**src/rtl/dpm_pkg.sv**
```systemverilog
// Shared definitions for the dual-port-memory port arbiter.
//   idx_w()  : requester-index width for a given requester count
//   rd_tag_t : read-tag pipeline stage {valid, requester index}
//   onehot() : requester index -> one-hot vector
// The tag index field is sized for the largest supported requester count
// (MAX_REQ); instances load only the low idx_w(NUM_REQ) bits, the rest stay 0.
package dpm_pkg;

  localparam int unsigned MAX_REQ   = 256;
  localparam int unsigned MAX_IDX_W = 8;

  function automatic int unsigned idx_w(input int unsigned n);
    return (n < 2) ? 1 : $clog2(n);
  endfunction

  typedef struct packed {
    logic                 valid;
    logic [MAX_IDX_W-1:0] idx;
  } rd_tag_t;

  function automatic logic [MAX_REQ-1:0] onehot(input logic [MAX_IDX_W-1:0] idx);
    logic [MAX_REQ-1:0] oh;
    oh      = '0;
    oh[idx] = 1'b1;
    return oh;
  endfunction

endpackage

```
**src/rtl/dpm_rr_grant.sv**
```systemverilog
// Combinational round-robin grant.
//   valid     : per-requester request valid
//   ptr       : highest-priority requester this cycle
//   grant     : one-hot grant, all zero when nothing is valid
//   grant_idx : index of the granted requester
//   grant_any : a grant is being issued
// Requests are rotated so ptr lands on bit 0, the lowest set bit is picked,
// and the pick is rotated back to an absolute index modulo NUM_REQ.
module dpm_rr_grant #(
  parameter int unsigned NUM_REQ = 4,
  parameter int unsigned IDX_W   = 2
) (
  input  logic [NUM_REQ-1:0] valid,
  input  logic [IDX_W-1:0]   ptr,
  output logic [NUM_REQ-1:0] grant,
  output logic [IDX_W-1:0]   grant_idx,
  output logic               grant_any
);

  logic [NUM_REQ-1:0] rot;
  logic [IDX_W-1:0]   pos;
  logic [IDX_W:0]     sum;

  always_comb begin
    rot = NUM_REQ'({valid, valid} >> ptr);

    pos = '0;
    for (int unsigned i = NUM_REQ; i > 0; i--) begin
      if (rot[i-1]) pos = IDX_W'(i - 1);
    end

    sum = {1'b0, ptr} + {1'b0, pos};
    if (sum >= (IDX_W+1)'(NUM_REQ)) sum = sum - (IDX_W+1)'(NUM_REQ);

    grant_any = |valid;
    grant_idx = sum[IDX_W-1:0];
    grant     = grant_any ? (NUM_REQ'(1) << grant_idx) : '0;
  end

endmodule

```
**src/rtl/dpm_port_arbiter.sv**
```systemverilog
// Round-robin arbiter sharing one memory port among NUM_REQ requesters.
//   i_clk, i_rst           : clock, synchronous active-high reset
//   i_req_valid/we/addr/din: per-requester requests (packed slices)
//   o_req_ready            : one-hot grant (acceptance = valid & ready)
//   o_rsp_valid/o_rsp_data : one-hot read-data valid, shared read data
//   o_en/o_we/o_addr/o_din : registered memory command
//   i_dout                 : memory read data
//   o_busy                 : at least one read in flight
module dpm_port_arbiter
  import dpm_pkg::*;
#(
  parameter int unsigned NUM_REQ      = 4,
  parameter int unsigned WIDTH        = 8,
  parameter int unsigned ADDR_WIDTH   = 10,
  parameter int unsigned READ_LATENCY = 2
) (
  input  logic                       i_clk,
  input  logic                       i_rst,
  input  logic [NUM_REQ-1:0]         i_req_valid,
  input  logic [NUM_REQ-1:0]         i_req_we,
  input  logic [NUM_REQ*ADDR_WIDTH-1:0] i_req_addr,
  input  logic [NUM_REQ*WIDTH-1:0]   i_req_din,
  output logic [NUM_REQ-1:0]         o_req_ready,
  output logic [NUM_REQ-1:0]         o_rsp_valid,
  output logic [WIDTH-1:0]           o_rsp_data,
  output logic                       o_en,
  output logic                       o_we,
  output logic [ADDR_WIDTH-1:0]      o_addr,
  output logic [WIDTH-1:0]           o_din,
  input  logic [WIDTH-1:0]           i_dout,
  output logic                       o_busy
);

  localparam int unsigned IDX_W = idx_w(NUM_REQ);
  // Stage 0 loads alongside the command register; the memory samples one
  // edge later and then takes READ_LATENCY edges, so the tag needs
  // READ_LATENCY+2 registers to line up with i_dout.
  localparam int unsigned NSTG  = READ_LATENCY + 2;

  logic [IDX_W-1:0]      rr_ptr;
  logic [NUM_REQ-1:0]    gnt;
  logic [IDX_W-1:0]      gnt_idx;
  logic                  gnt_any;
  logic                  accept;
  logic                  sel_we;
  logic [ADDR_WIDTH-1:0] sel_addr;
  logic [WIDTH-1:0]      sel_din;
  rd_tag_t               tags [NSTG];

  dpm_rr_grant #(
    .NUM_REQ (NUM_REQ),
    .IDX_W   (IDX_W)
  ) u_grant (
    .valid     (i_req_valid),
    .ptr       (rr_ptr),
    .grant     (gnt),
    .grant_idx (gnt_idx),
    .grant_any (gnt_any)
  );

  assign o_req_ready = i_rst ? '0 : gnt;
  assign accept      = gnt_any & ~i_rst;

  always_comb begin
    sel_we   = i_req_we[gnt_idx];
    sel_addr = '0;
    sel_din  = '0;
    for (int unsigned r = 0; r < NUM_REQ; r++) begin
      if (IDX_W'(r) == gnt_idx) begin
        sel_addr = i_req_addr[r*ADDR_WIDTH +: ADDR_WIDTH];
        sel_din  = i_req_din[r*WIDTH +: WIDTH];
      end
    end
  end

  always_ff @(posedge i_clk) begin
    if (i_rst) begin
      o_en   <= 1'b0;
      o_we   <= 1'b0;
      o_addr <= '0;
      o_din  <= '0;
      rr_ptr <= '0;
    end else if (accept) begin
      o_en   <= 1'b1;
      o_we   <= sel_we;
      o_addr <= sel_addr;
      o_din  <= sel_din;
      rr_ptr <= (gnt_idx == IDX_W'(NUM_REQ - 1)) ? '0 : gnt_idx + 1'b1;
    end else begin
      o_en   <= 1'b0;
      o_we   <= 1'b0;
    end
  end

  always_ff @(posedge i_clk) begin
    if (i_rst) begin
      for (int unsigned s = 0; s < NSTG; s++) tags[s] <= '0;
    end else begin
      tags[0] <= '{valid: accept & ~sel_we, idx: MAX_IDX_W'(gnt_idx)};
      for (int unsigned s = 1; s < NSTG; s++) tags[s] <= tags[s-1];
    end
  end

  always_comb begin
    o_busy = 1'b0;
    for (int unsigned s = 0; s < NSTG; s++) o_busy = o_busy | tags[s].valid;
  end

  assign o_rsp_valid = tags[NSTG-1].valid ? NUM_REQ'(onehot(tags[NSTG-1].idx)) : '0;
  assign o_rsp_data  = i_dout;

endmodule

```
**config.mk**
```make
export PLATFORM = asap7
export DESIGN_NAME = dpm_port_arbiter
export DESIGN_NICKNAME = d
export VERILOG_FILES = /design/src/rtl/dpm_pkg.sv /design/src/rtl/dpm_rr_grant.sv /design/src/rtl/dpm_port_arbiter.sv
export SDC_FILE = /design/constraint.sdc
export NUM_CORES = 1
export LEC_CHECK = 0
export ABC_AREA = 1
export BUFFER_PORTS_ARGS = -buffer_cell BUFx4_ASAP7_75t_R
export CAP_MARGIN = 10
export CORE_ASPECT_RATIO = 0.75
export CORE_MARGIN = 1
export CORE_UTILIZATION = 45
export CORNER = BC
export CTS_BUF_LIST = BUFx8_ASAP7_75t_R
export DETAILED_ROUTE_END_ITERATION = 10
export PLACE_DENSITY = 0.83
export SYNTH_ARGS = -nofsm -noshare
export SYNTH_HDL_FRONTEND = slang
export SYNTH_SLANG_ARGS = --single-unit
```
**constraint.sdc**
```tcl
# times in ps, capacitances in fF
create_clock -name i_clk -period 620 [get_ports i_clk]
set_clock_uncertainty 20 [all_clocks]
set_input_delay 124 -clock i_clk [delete_from_list [all_inputs] [get_ports i_clk]]
set_output_delay 124 -clock i_clk [all_outputs]
set_load 1 [all_outputs]
```
After elaboration in Yosys (flattened, before gate mapping)
Memories as Yosys holds them, arrays and structs flattened.
Cells that the tools add are included.
- register bits: 22
- RAM bits: 36
- bits of input ports: 90
- output and inout bits: 37
- word-level logic and storage cells: 64
- memories kept: 1
- add/sub/neg operators: 3
- magnitude comparators: 4
- equal/unequal tests: 4
- shift operators: 2
- mux-type cells: 29
- bitwise operators: 12
- reduce and logical (&&, ||, !) cells: 4
- memories (memory ; words ; bits a word ; rd ports ; clocked after Yosys merged registers in ; write ports ; line ; RTL):
    tags ; 4 ; 9 ; 4 ; 0 ; 4 ; dpm_port_arbiter.sv:48 ; rd_tag_t tags [NSTG];
- operators with widths (kind ; number):
    $mux 10 ; 4
    $mux 9 ; 4
    $mux 8 ; 4
    $mux 2 ; 6
    $mux 4 ; 3
    $lt 8x9->1 const B ; 1
    $demux 1 s8 ; 1
    $ge 8x1->1 const B ; 1
    $shr 8x2->4 ; 1
    $or 1x1->1 ; 7
    $mux 1 ; 6
    $eq 2x2->1 const A ; 2
    $reduce_or 4->1 ; 1
    $shl 1x2->4 const A ; 1
    $add 2x2->3 ; 1
    $ge 3x3->1 const B ; 1
    $lt 2x3->1 const B ; 1
    $not 1->1 ; 3
    $add 2x1->2 const B ; 1
    $and 1x1->1 ; 2
    $bmux 1 s2 ; 1
    $eq 1x2->1 const A ; 1
    $eq 2x2->1 const B ; 1
    $logic_not 2->1 ; 1
    3 further kinds ; 3

Depth between registers and ports, before layout
Gate-level depths: netlist of run 1.
- depth after elaboration: 13
- gate-level depth with buffers: 13
- mapped depth without buffers: 12

Hierarchy
Synthesis of run 1 repeated with hierarchy kept, for this count alone.
- cell total of the unflattened synthesis: 366
- area total of the unflattened synthesis: 45.606 µm²
- modules (own cells, without submodules) (module ; instances ; cells an instance ; area each (µm²)):
    dpm_port_arbiter ; 1 ; 294 ; 37.077
    dpm_rr_grant ; 1 ; 72 ; 8.529

Worst setup path after synthesis of run 1
OpenSTA, ideal clock, no wires.
- kind: input to output
- from: input port i_req_valid[0]
- to: output port o_req_ready[3]
- arrival time: 275.8 ps
- path slack: 200.2 ps
- stages: 11
- path through: NAND2x1 -> INVx1 -> OAI21x1 -> NAND2x1 -> NOR2x1 -> NAND3x1 -> NAND2x2 -> BUFx12f -> NAND2x2 -> BUFx4f -> NOR2x1
- longest elaborated chain between the ends: 11
- elaborated cells on any way between the ends: 13
- ends and longest elaborated chain (element ; line ; RTL):
    start, declared ; dpm_port_arbiter.sv:19 ; input logic [NUM_REQ-1:0] i_req_valid,
    $shr 8x2->4 ; dpm_rr_grant.sv:25 ; rot = NUM_REQ'({valid, valid} >> ptr);
    $mux 2 (4 in series) ; dpm_rr_grant.sv:29 ; if (rot[i-1]) pos = IDX_W'(i - 1);
    $add 2x2->3 ; dpm_rr_grant.sv:32 ; sum = {1'b0, ptr} + {1'b0, pos};
    $ge 3x3->1 / $sub 2x1->2 (equally long branches) ; dpm_rr_grant.sv:33 ; if (sum >= (IDX_W+1)'(NUM_REQ)) sum = sum - (IDX_W+1)'(NUM_REQ);
    $mux 2 ; dpm_rr_grant.sv:33 ;
    $shl 1x2->4 ; dpm_rr_grant.sv:37 ; grant = grant_any ? (NUM_REQ'(1) << grant_idx) : '0;
    $mux 4 (*) ; dpm_rr_grant.sv:37 ;
    $mux 4 (*) ; dpm_port_arbiter.sv:61 ; assign o_req_ready = i_rst ? '0 : gnt;
    end, declared ; dpm_port_arbiter.sv:23 ; output logic [NUM_REQ-1:0] o_req_ready,
Mark *: on every way between the ends. The rest lies on a longest branch, timed or not.

Worst setup path after layout of run 1
- from: register rr_ptr[0]
- to: output port o_req_ready[2]
- longest elaborated chain between the ends: 11
- elaborated cells on any way between the ends: 12
- ends and longest elaborated chain (element ; line ; RTL):
    start, declared ; dpm_port_arbiter.sv:40 ; logic [IDX_W-1:0] rr_ptr;
    start signal, assigned ; dpm_port_arbiter.sv:88 ; rr_ptr <= (gnt_idx == IDX_W'(NUM_REQ - 1)) ? '0 : gnt_idx + 1'b1;
    $shr 8x2->4 ; dpm_rr_grant.sv:25 ;
    $mux 2 (4 in series) ; dpm_rr_grant.sv:29 ;
    $add 2x2->3 (*) ; dpm_rr_grant.sv:32 ;
    $ge 3x3->1 / $sub 2x1->2 (equally long branches) ; dpm_rr_grant.sv:33 ;
    $mux 2 (*) ; dpm_rr_grant.sv:33 ;
    $shl 1x2->4 (*) ; dpm_rr_grant.sv:37 ;
    $mux 4 (*) ; dpm_rr_grant.sv:37 ;
    $mux 4 (*) ; dpm_port_arbiter.sv:61 ;
Marked as above.

==> summary.txt, run 1 <==
Floorplanning
  – Area of the core: 94.0 µm²
  – Width of the die: between 10 and 15 µm
  – Die height: ~10 µm
  – Rows: 31
  – Count of boundary I/O pins: 127
  – Initial core utilization: 45.9%
  – Die area: 139 µm²

Route
  – DRT M2 WL: a little under 400 µm
  – Antenna-violating nets left: 0
  – M3 WL post-DR: between 300 and 400 µm
  – Post-detailed-routing wire length: 921 µm
  – DRC: 0
  – Wire per inst: about 1.7 µm
  – Number of detailed-route iterations in the first pass: 3
  – Number of vias in the routed layout: 3293
  – Ratio of routed vias to standard cells: about 6.2
  – Routed length on M4: 104 µm
  – Initial drt markers: 30

Placement
  – Cell area after placement: 52.9 µm²
  – Number of placed instances, taps included: 525
  – Final weighted congestion in routability-driven placement: approximately 0.53
  – Placed wire-length estimate after detailed placement: ~760 µm
  – Buffers on Ports: 110

Clock network
  – CTS hold repair buffers: 0
  – Clock Tree Root: BUFx8_ASAP7_75t_R
  – Post-CTS Setup Repair Bufs: 0
  – Clock transition at the register clock pins on the worst setup and hold paths after CTS: around 12 ps
  – Clock buffer count from CTS: 5
  – TritonCTS clock tree: built
  – Number of resized instances in the post-cts repair step: 0
  – Clk sinks: 34
  – Clock network latency to the later pin of the worst-skew pair: between 30 and 40 ps
  – Longest Clk Path Bufs: 2
  – Number of levels the H-tree was split into: 2

Cells and area
  – Nets: 560
  – Synthesis-to-layout area growth: 25.4%
  – Fraction of final layout cells with drive strength greater than 1: 34.0%
  – Fill cell count: around 520
  – Antenna diodes: 0
  – Post-route cell area: ~54 µm²
  – Highest-count cells in the layout ignoring fill and taps: BUFx4_ASAP7_75t_R, INVx1_ASAP7_75t_R, AOI21x1_ASAP7_75t_R, NOR2x1_ASAP7_75t_R, DFFHQNx1_ASAP7_75t_R
  – Most common library cell in the layout ignoring fill and taps: BUFx4_ASAP7_75t_R
  – Filler-free cell count of the finished design: roughly 530

Critical path
  – Data arrival time of the critical path: a little under 400 ps
  – Startpoint types: register
  – Worst setup path category: reg2out
  – Endpoint required time on the critical path: 476 ps
  – R2R Path End: o_addr[3]
  – Capture point of the critical path: o_req_ready[2]
  – CP endpoint kind: output port
  – CP Max Fanout: 21
  – Startpoint of the most critical register-to-register path: rr_ptr[0]
  – Launching element of the worst setup path: rr_ptr[0]
  – Cell depth of the worst flop-to-flop path: 11
  – Worst-case register-to-register setup slack: between 200 and 250 ps

Global routing
  – Number of global-route vias before repair: around 3.3k
  – Aggregate global routing overflow: 0
  – Global-route wire length before repair: approximately 1500 µm
  – Total routing resource utilization after global routing: roughly 8.4%
  – Largest net degree at the start of global routing: 33

Synth
  – Register bit total from synthesis: 34
  – Share of synthesized area occupied by flip-flops and latches: ~23%
  – Mapped Avg Cell Area: 0.113 µm²
  – Net Count, Synth: 470
  – Number of distinct library cell variants in the gate-level netlist after synthesis: 25
  – Netlist area before placement: about 43 µm²
  – Mapped Cells: 380
  – Yosys warnings: 1

STA
  – Setup total negative slack: 0 ps
  – Max Clock Freq: approximately 1900 MHz
  – Tightest hold margin: around 12 ps
  – Part of the cycle the worst path needs: about 86%
  – Shortest clock period the worst path allows after layout: between 500 and 600 ps
  – Final hold violations: 0
  – Relative slew margins: 63.5%
  – Transition at the pin with the smallest max-transition slack: ~120 ps
  – Final Max Slew Viols: 0
  – RSZ-0062 raised after global routing: no
  – Final count of negative-setup-slack endpoints: 0

Power
  – Overall power after layout: between 800 and 900 µW
  – Share of power burned in the clock network: 8.2%
  – Standby leakage power: ~32 nW
  – Seq pwr share: a little under a fifth
  – Combinational share of power: a little over 70%
  – Pwr/cell area: roughly 16000 mW/mm²
  – Net switching power of the design: approximately 460 µW
  – Switching share of power: 51.9%
  – Internal power of the cells: ~430 µW
  – Worst ir drop on vdd: 6.53 mV

Job
  – Max-cap check violation count: 0

Min path
  – Beginning of the worst hold path: tags[0][1]
  – Hold/Removal Path Class: reg2reg

Status
  – Status: completed
worst min path at each step:
stage	end	depth (start not counted)	slack [ps]
floorplan	tags[1][0]	1	13
global placement	tags[1][0]	1	13
detailed placement	tags[1][1]	1	13
CTS	tags[2][1]	1	12
global route	tags[1][1]	1	13
finish	tags[1][1]	1	12
synthesized netlist by cell type, drive strengths merged:
library cell  number  area [µm²]
AND2               4       0.408
OA21              18        1.84
XOR2               3       0.481
NAND2             34        3.44
AO21               2       0.175
BUF               29        3.38
NOR2              50        4.61
AOI21             60        7.00
AND3              17        1.49
OAI21             31        3.62
INV               77        3.51
NAND3             19        3.05
OR4                2       0.204
DFFHQN            34        9.91
metrics by stage:
| stage | setup slack (ps) | utilization [%] |
|---|---|---|
| floorplan | 200 | - |
| global placement | 89.5 | 56.3 |
| detailed placement | 85.9 | 56.3 |
| CTS | 85.8 | 57.5 |
| global route | 69.5 | 57.5 |
| finish | 85.1 | 57.5 |
worst max-delay path, stage by stage (launching register included):
cell and delay (ps):
DFFHQNx1_ASAP7_75t_R 85, INVx3_ASAP7_75t_R 24, NAND2x1_ASAP7_75t_R 19, AOI21x1_ASAP7_75t_R 12
NOR2x2_ASAP7_75t_R 14, NAND2x1_ASAP7_75t_R 12, NAND2x1_ASAP7_75t_R 12, XOR2x2_ASAP7_75t_R 53
NAND2x1_ASAP7_75t_R 56, NAND2x2_ASAP7_75t_R 27, NOR2x1_ASAP7_75t_R 10, BUFx4_ASAP7_75t_R 20
cell families after synthesis:
kind of cell,synth area share [%]
compound gates,29.3
buf+inv,16.0
xor+xnor,1.12
flops,23.0
simple gates,30.6
layout make-up:
| cell class | instances | area, µm² | area share, % |
|---|---|---|---|
| Multi-Input combinational cell | 240 | 26.3 | 48.7 |
| Tap cell | 62 | 1.81 | 3.34 |
| Clock inverter | 3 | 0.248 | 0.458 |
| Timing Repair Buffer | 112 | 11.4 | 21.1 |
| Clock buffer | 5 | 0.875 | 1.62 |
| Sequential cell | 34 | 9.91 | 18.3 |
| Inverter | 77 | 3.51 | 6.50 |
flip-flops by register name (all words and copies together), names as in the netlist:
register / cells
o_din: 8
o_we: 1
tags: 12
o_en: 1
o_addr: 10
rr_ptr: 2
routing by layer:
layer / GRT usage (%) / vias to the layer above
M1: - / 1364
M2: 21.0 / 1650
M3: 14.7 / 214
M4: 3.32 / 61
M5: 2.13 / 4
M6: 0.0911 / 0
M7: 0 / -
power by group through the flow:
stage | clock network, mW | registers [mW] | logic (mW)
5_1_grt | 0.0768 | 0.174 | 0.675
6_report | 0.0732 | 0.171 | 0.645
2_1_floorplan | 0 | 0.162 | 0.613
4_1_cts | 0.0739 | 0.171 | 0.648
3_5_place_dp | 0 | 0.174 | 0.647
3_3_place_gp | 0 | 0.173 | 0.641
No activity file was read; power rests on OpenSTA's default activity.
==> inputs of run 2 (changes only) <==
--- a/config.mk
+++ b/config.mk
@@ -12,8 +12,8 @@
 export CORE_MARGIN = 1
 export CORE_UTILIZATION = 45
 export CORNER = BC
-export CTS_BUF_LIST = BUFx8_ASAP7_75t_R
 export DETAILED_ROUTE_END_ITERATION = 10
+export HOLD_SLACK_MARGIN = 2.0
 export PLACE_DENSITY = 0.83
 export SYNTH_ARGS = -nofsm -noshare
 export SYNTH_HDL_FRONTEND = slang
==> summary.txt, run 2 (synthesis gave the netlist of run 1 again) <==
STA
  – Part of the cycle the worst path needs: 87.4% (+1.1 points)
  – Shortest clock period the worst path allows after layout: 542 ps (+7.01 ps)
  – Max Clock Freq: 1850 MHz (-1.3%)
  – Final count of negative-setup-slack endpoints: 0 (unchanged)
  – Relative slew margins: 63.4% (about the same)
  – Setup total negative slack: 0 ps (unchanged)
  – Final Max Slew Viols: 0 (unchanged)
  – Final hold violations: 0 (unchanged)
  – RSZ-0062 raised after global routing: no
  – Transition at the pin with the smallest max-transition slack: 117 ps (+0.0959 ps)

Cells and area
  – Top Registers: tags x12, o_addr x10, o_din x8
  – Register ranked first by flip-flop count: tags
  – Fraction of final layout cells with drive strength greater than 1: 34.0% (unchanged)
  – Highest-count cells in the layout ignoring fill and taps: BUFx4_ASAP7_75t_R, INVx1_ASAP7_75t_R, AOI21x1_ASAP7_75t_R, NOR2x1_ASAP7_75t_R, DFFHQNx1_ASAP7_75t_R
  – Nets: 560 (unchanged)
  – Filler-free cell count of the finished design: 533 (unchanged)
  – Fill cell count: 523 (+0.97%)
  – Antenna diodes: 0 (unchanged)
  – Most common library cell in the layout ignoring fill and taps: BUFx4_ASAP7_75t_R
  – Synthesis-to-layout area growth: 24.6%
  – Max reg flops: 12 (unchanged)

Min path
  – Beginning of the worst hold path: tags[1][1]
  – Hold/Removal Path Class: reg2reg
  – Depth of the worst hold-timing path: 1 (unchanged)
  – Hold Path Sink: tags[2][1]

Placement
  – Number of placed instances, taps included: 525 (unchanged)
  – Buffers on Ports: 110 (unchanged)
  – Final weighted congestion in routability-driven placement: 0.530 (unchanged)
  – Placed wire-length estimate after detailed placement: 756 µm (unchanged)

Route
  – DRC: 0 (unchanged)
  – Number of vias in the routed layout: 3310 (+0.52%)
  – Number of detailed-route iterations in the first pass: 3 (unchanged)
  – Ratio of routed vias to standard cells: 6.21 (+0.52%)
  – Post-detailed-routing wire length: 922 µm (+0.11%)
  – Initial drt markers: 55 (+83%)
  – Antenna-violating nets left: 0 (unchanged)
  – Wire per inst: 1.73 µm (+0.11%)

Clock network
  – Longest Clk Path Bufs: 2 (unchanged)
  – Clk sinks: 34 (unchanged)
  – Clock transition at the register clock pins on the worst setup and hold paths after CTS: 20 ps (+8 ps)
  – Clock buffer count from CTS: 5 (unchanged)
  – Clock Tree Root: BUFx4_ASAP7_75t_R
  – Number of levels the H-tree was split into: 2 (unchanged)
  – TritonCTS clock tree: built
  – Post-CTS Setup Repair Bufs: 0 (unchanged)
  – Clock network latency to the later pin of the worst-skew pair: 41 ps (+6 ps)
  – Number of resized instances in the post-cts repair step: 0 (unchanged)
  – CTS hold repair buffers: 0 (unchanged)

Power
  – Worst ir drop on vdd: 6.42 mV (-1.7%)
  – Pwr/cell area: 16200 mW/mm² (-1.4%)
  – Standby leakage power: 31.3 nW (-1.2%)
  – Overall power after layout: 870 µW (-2.1%)

Critical path
  – CP endpoint kind: output port
  – CP Max Fanout: 21 (unchanged)
  – Worst path max stage delay: 86 ps (about the same)
  – Data arrival time of the critical path: 398 ps (+7 ps)
  – R2R Path End: o_addr[3]
  – Cell depth of the worst flop-to-flop path: 11 (unchanged)
  – Worst setup path category: reg2out
  – Endpoint required time on the critical path: 476 ps (about the same)
  – Startpoint types: register
  – Cell chain of the critical path: INVx3, NAND2x1, AOI21x1, NOR2x2, NAND2x1, NAND2x1, XOR2x2, NAND2x1, NAND2x2, NOR2x1, BUFx4
  – Worst-case register-to-register setup slack: 225 ps (about the same)
  – Most used cell, CP: NAND2x1_ASAP7_75t_R
  – Slowest cell on crit path: DFFHQNx1_ASAP7_75t_R
  – Startpoint of the most critical register-to-register path: rr_ptr[0]

Global routing
  – Total routing resource utilization after global routing: 8.40% (about the same)
  – Number of global-route vias before repair: 3248 (-0.12%)
  – Largest net degree at the start of global routing: 33 (unchanged)
  – Aggregate global routing overflow: 0 (unchanged)
  – Global-route wire length before repair: 1530 µm (+0.20%)

Floorplanning
  – Rows: 31 (unchanged)
  – Die area: 139 µm² (unchanged)
  – Area of the core: 94.0 µm² (unchanged)
  – Die height: 10.5 µm (unchanged)
  – Initial core utilization: 45.9% (unchanged)
  – Count of boundary I/O pins: 127 (unchanged)
  – Width of the die: 13.3 µm (unchanged)

Job
  – Max-cap check violation count: 0 (unchanged)

Status
  – Status: completed
[run 2: metrics by stage]
step / area (µm²) / utilization, % / setup slack, ps / hold slack (ps)
3_5_place_dp: 52.9 / 56.3 / 85.9 / 13.1
2_1_floorplan: 43.1 / - / 200 / 12.8
4_1_cts: 53.7 / 57.1 / 79.8 / 11.3
6_report: 53.7 / 57.1 / 78.1 / 9.35
3_3_place_gp: 52.9 / 56.3 / 89.5 / 12.9
5_1_grt: 53.7 / 57.1 / 61.9 / 12.0
[run 2: worst max-delay path by stage]
| stage | to | depth (start not counted) | from | slack (ps) |
|---|---|---|---|---|
| detailed placement | o_req_ready[2] | 12 | i_req_valid[0] | 86 |
| floorplan | o_req_ready[3] | 11 | i_req_valid[0] | 200 |
| global route | o_req_ready[2] | 11 | rr_ptr[0] | 62 |
| CTS | o_req_ready[2] | 11 | rr_ptr[0] | 80 |
| finish | o_req_ready[2] | 11 | rr_ptr[0] | 78 |
| global placement | o_req_ready[2] | 12 | i_req_valid[0] | 89 |
[run 2: layer usage]
layer  GRT usage, %  routed length, µm  share of wire, %  vias up
M4             3.24                106                11       58
M2             21.1                391                42     1670
M3             14.7                389                42      214
M1                -                  -                 -     1364
M5             2.07                 34               3.7        4
M7                0                  0                 0        -
M6           0.0911                  0                 0        0
[run 2: report_power, final]
part	switching, mW	leakage [nW]	internal [mW]
clock network	0.0326	0.560	0.0224
logic	0.399	25.4	0.246
registers	0.0284	5.37	0.142
[run 2: area by class of cell]
type	instances	area, µm²	area share (%)
sequential	34	9.91	18.5
multi-input combinational	240	26.3	49.0
clock inverter	3	0.248	0.462
inverter	77	3.51	6.54
tap	62	1.81	3.37
clock buffer	5	0.510	0.950
timing repair buffer	112	11.4	21.2
[run 2: worst max-delay path: cells and delay by family (launching register included)]
kind,cells,cell delay (ps)
simple gates,7,152
xor+xnor,1,51
buf+inv,2,45
compound gates,1,12
flops,1,86
==> inputs of run 3 (changes only) <==
--- a/config.mk
+++ b/config.mk
@@ -5,7 +5,7 @@
 export SDC_FILE = /design/constraint.sdc
 export NUM_CORES = 1
 export LEC_CHECK = 0
-export ABC_AREA = 1
+export ABC_AREA = 0
 export BUFFER_PORTS_ARGS = -buffer_cell BUFx4_ASAP7_75t_R
 export CAP_MARGIN = 10
 export CORE_ASPECT_RATIO = 0.75
@@ -14,7 +14,7 @@
 export CORNER = BC
 export DETAILED_ROUTE_END_ITERATION = 10
 export HOLD_SLACK_MARGIN = 2.0
-export PLACE_DENSITY = 0.83
+export PLACE_DENSITY = 0.87
 export SYNTH_ARGS = -nofsm -noshare
 export SYNTH_HDL_FRONTEND = slang
 export SYNTH_SLANG_ARGS = --single-unit
==> summary.txt, run 3 <==
Status
  – Status: completed

Power
  – Share of power burned in the clock network: 27.1% (+21 points)
  – Overall power after layout: 322 µW (-63%)
  – Worst ir drop on vdd: 3.16 mV (-51%)
  – Seq pwr share: 33.3% (+14 points)
  – Pwr/cell area: 7460 mW/mm² (-54%)
  – Combinational share of power: 39.5% (-35 points)
  – Internal power of the cells: 233 µW (-43%)
  – Standby leakage power: 26.0 nW (-17%)
  – Net switching power of the design: 89.7 µW (-81%)
  – Switching share of power: 27.8% (-25 points)

Route
  – Post-detailed-routing wire length: 826 µm (-10%)
  – Ratio of routed vias to standard cells: 7.05 (+14%)
  – Antenna-violating nets left: 0 (unchanged)
  – DRC: 0 (unchanged)
  – Number of vias in the routed layout: 2848 (-14%)
  – Initial drt markers: 108 (+96%)
  – Wire per inst: 2.04 µm (+18%)
  – Routed length on M4: 117 µm (+10%)
  – M3 WL post-DR: 339 µm (-13%)
  – Number of detailed-route iterations in the first pass: 4 (+1)
  – DRT M2 WL: 295 µm (-25%)

Cells and area
  – Top Registers: tags x12, o_addr x10, o_din x8
  – Synthesis-to-layout area growth: 32.6%
  – Most common library cell in the layout ignoring fill and taps: BUFx4_ASAP7_75t_R
  – Fraction of final layout cells with drive strength greater than 1: 48.9% (+15 points)
  – Antenna diodes: 0 (unchanged)
  – Nets: 441 (-21%)
  – Post-route cell area: 43.2 µm² (-20%)
  – Max reg flops: 12 (unchanged)
  – Filler-free cell count of the finished design: 404 (-24%)
  – Register ranked first by flip-flop count: tags
  – Highest-count cells in the layout ignoring fill and taps: BUFx4_ASAP7_75t_R, AO21x1_ASAP7_75t_R, DFFHQNx1_ASAP7_75t_R, INVx1_ASAP7_75t_R, AND3x1_ASAP7_75t_R
  – Fill cell count: 379 (-28%)
  – Core utilization of the finished layout: 62.9% (+5.8 points)

Floorplanning
  – Die height: 9.37 µm (-11%)
  – Count of boundary I/O pins: 127 (unchanged)
  – Width of the die: 11.8 µm (-11%)
  – Area of the core: 68.6 µm² (-27%)
  – Die area: 111 µm² (-21%)
  – Rows: 26 (-16%)
  – Initial core utilization: 47.5% (+1.6 points)

Global routing
  – GRT M2 Usage: 21.1% (about the same)
  – Largest net degree at the start of global routing: 26 (-21%)
  – Total routing resource utilization after global routing: 9.12% (+0.72 points)
  – Global-route wire length before repair: 1280 µm (-16%)
  – Layer with the highest usage after global routing: M2
  – Global Route M4 Usage: 3.02% (-0.22 points)
  – Number of global-route vias before repair: 2633 (-19%)
  – GRT M3 Usage: 15.5% (+0.80 points)
  – Aggregate global routing overflow: 0 (unchanged)

Synth
  – List of most frequent post-synthesis cells: AO21x1_ASAP7_75t_R, DFFHQNx1_ASAP7_75t_R, INVx1_ASAP7_75t_R
  – Share of the synthesized netlist area taken by xor and xnor gates: 0% (-1.1 points)
  – Proportion of netlist area held by the largest area contributor: 30.5% (+7.5 points)
  – Net Count, Synth: 356 (-24%)
  – Compound-Gate Fraction of Synth Area: 32.7% (+3.4 points)
  – Dominant cells by area after synthesis: DFFHQNx1_ASAP7_75t_R, AO21x1_ASAP7_75t_R, AO221x1_ASAP7_75t_R
  – Simple-gate portion of the synthesized area: 21.9% (-8.7 points)
  – Most frequently used flop master after synthesis: DFFHQNx1_ASAP7_75t_R
  – Share of synthesized area occupied by flip-flops and latches: 30.5% (+7.5 points)
  – Most used standard cell by instance count after synthesis: AO21x1_ASAP7_75t_R
  – Yosys warnings: 1 (unchanged)
  – Fraction of synthesis flops using an asynchronous set or reset pin: 0% (unchanged)
  – Top cell type by total area after synthesis: DFFHQNx1_ASAP7_75t_R
  – Number of distinct library cell variants in the gate-level netlist after synthesis: 29 (+16%)
  – Combinational family with the most area after synthesis: compound AO/OA/AOI/OAI gates
  – Mapped Cells: 266 (-30%)
  – Netlist area before placement: 32.6 µm² (-24%)
  – Post-synthesis share of cell area spent on full adders, half adders and majority gates: 0% (unchanged)
  – Mapped Avg Cell Area: 0.122 µm² (+7.9%)
  – Register bit total from synthesis: 34 (unchanged)

Critical path
  – Startpoint of the most critical register-to-register path: rr_ptr[0]
  – Most used cell, CP: BUFx4_ASAP7_75t_R
  – Worst setup path category: in2out
  – Launching element of the worst setup path: i_req_valid[2]
  – WP buf/inv: 3 (+1)
  – Cell chain of the critical path: BUFx4, NOR2x1, AO21x1, INVx2, AND2x2, BUFx4
  – Worst path max stage delay: 64 ps (-22 ps)
  – Endpoint required time on the critical path: 476 ps (about the same)
  – CP Max Fanout: 24 (+14%)
  – CP endpoint kind: output port
  – Data arrival time of the critical path: 331 ps (-67 ps)
  – Cell family with the largest share of critical-path delay: buffers and inverters
  – Slowest cell on crit path: AO21x1_ASAP7_75t_R
  – Startpoint types: input port

Job
  – Max-cap check violation count: 0 (unchanged)

Placement
  – Buffers on Ports: 110 (unchanged)
  – Placed wire-length estimate after detailed placement: 628 µm (-17%)
  – Post-Place Worst Slack: 148 ps (+62.4 ps)
  – Number of placed instances, taps included: 396 (-25%)
  – Final weighted congestion in routability-driven placement: 0.551 (+4.0%)
  – Cell area after placement: 41.9 µm² (-21%)

STA
  – Transition at the pin with the smallest max-transition slack: 132 ps (+14.9 ps)
  – Part of the cycle the worst path needs: 76.6% (-11 points)
  – Final count of negative-setup-slack endpoints: 0 (unchanged)
  – RSZ-0062 raised after global routing: no
  – Tightest hold margin: 11.4 ps (+2.04 ps)
  – Shortest clock period the worst path allows after layout: 475 ps (-67.0 ps)
  – Final Max Slew Viols: 0 (unchanged)
  – Final hold violations: 0 (unchanged)
  – Setup total negative slack: 0 ps (unchanged)
  – Relative slew margins: 58.8% (-4.6 points)
  – Post-route setup slack: 145 ps (+67.0 ps)
  – Max Clock Freq: 2110 MHz (+14%)

Min path
  – Hold/Removal Path Class: reg2reg
  – Beginning of the worst hold path: tags[2][1]

Clock network
  – Post-CTS Setup Repair Bufs: 0 (unchanged)
  – Number of levels the H-tree was split into: 2 (unchanged)
  – Clock transition at the register clock pins on the worst setup and hold paths after CTS: 28 ps (+9 ps)
  – Clock buffer count from CTS: 5 (unchanged)
  – Clk sinks: 34 (unchanged)
  – Clock Tree Root: BUFx2_ASAP7_75t_R
  – Longest Clk Path Bufs: 2 (unchanged)
  – Number of resized instances in the post-cts repair step: 0 (unchanged)
  – Clock network latency to the later pin of the worst-skew pair: 39 ps (-3 ps)
  – CTS hold repair buffers: 0 (unchanged)
  – TritonCTS clock tree: built
==> run 3: final cells by class <==
class	instances	area (µm²)	share of cell area, %
multi-input cells	168	17.8	41.2
repair buffers	110	11.2	26.0
flip-flops and latches	34	9.91	23.0
well taps	52	1.52	3.51
inverters	32	1.43	3.31
clock buffers	7	1.24	2.87
clock inverters	1	0.0729	0.169
==> run 3: worst paths after layout <==
path         slack (ps)             end  cells past startpoint
min reg2reg          11      tags[3][1]                      1
max reg2reg         360            o_we                      5
max                 145  o_req_ready[3]                      6
min                  11      tags[3][1]                      1
==> run 3: power groups by stage <==
| stage | Sequential (mW) | Clock [mW] | Combinational (mW) |
|---|---|---|---|
| 2_1_floorplan | 0.109 | 0 | 0.0942 |
| 3_3_place_gp | 0.111 | 0 | 0.126 |
| 3_5_place_dp | 0.111 | 0 | 0.127 |
| 4_1_cts | 0.107 | 0.0876 | 0.128 |
| 5_1_grt | 0.108 | 0.0902 | 0.133 |
| 6_report | 0.107 | 0.0875 | 0.127 |
==> run 3: layer usage <==
| metal | part of all wire (%) | vias up |
|---|---|---|
| M1 | - | 1098 |
| M2 | 36 | 1375 |
| M3 | 41 | 285 |
| M4 | 14 | 88 |
| M5 | 8.7 | 2 |
| M6 | 0 | 0 |
| M7 | 0 | - |
==> run 3: logic make-up (layout without fill, tap and decap cells) <==
| family | Yosys count | after routing |
|---|---|---|
| and+or+nand+nor | 78 | 78 |
| DFF | 34 | 34 |
| buffers and inverters | 64 | 150 |
| AOI/OAI and AO/OA | 90 | 90 |
==> run 3: worst reg2reg max path, stage by stage (launching register included) <==
cell and delay, ps:
DFFHQNx1_ASAP7_75t_R 65, NAND2x1_ASAP7_75t_R 14, OA211x2_ASAP7_75t_R 31, OAI21x1_ASAP7_75t_R 57, AOI211x1_ASAP7_75t_R 48, NOR3x1_ASAP7_75t_R 14
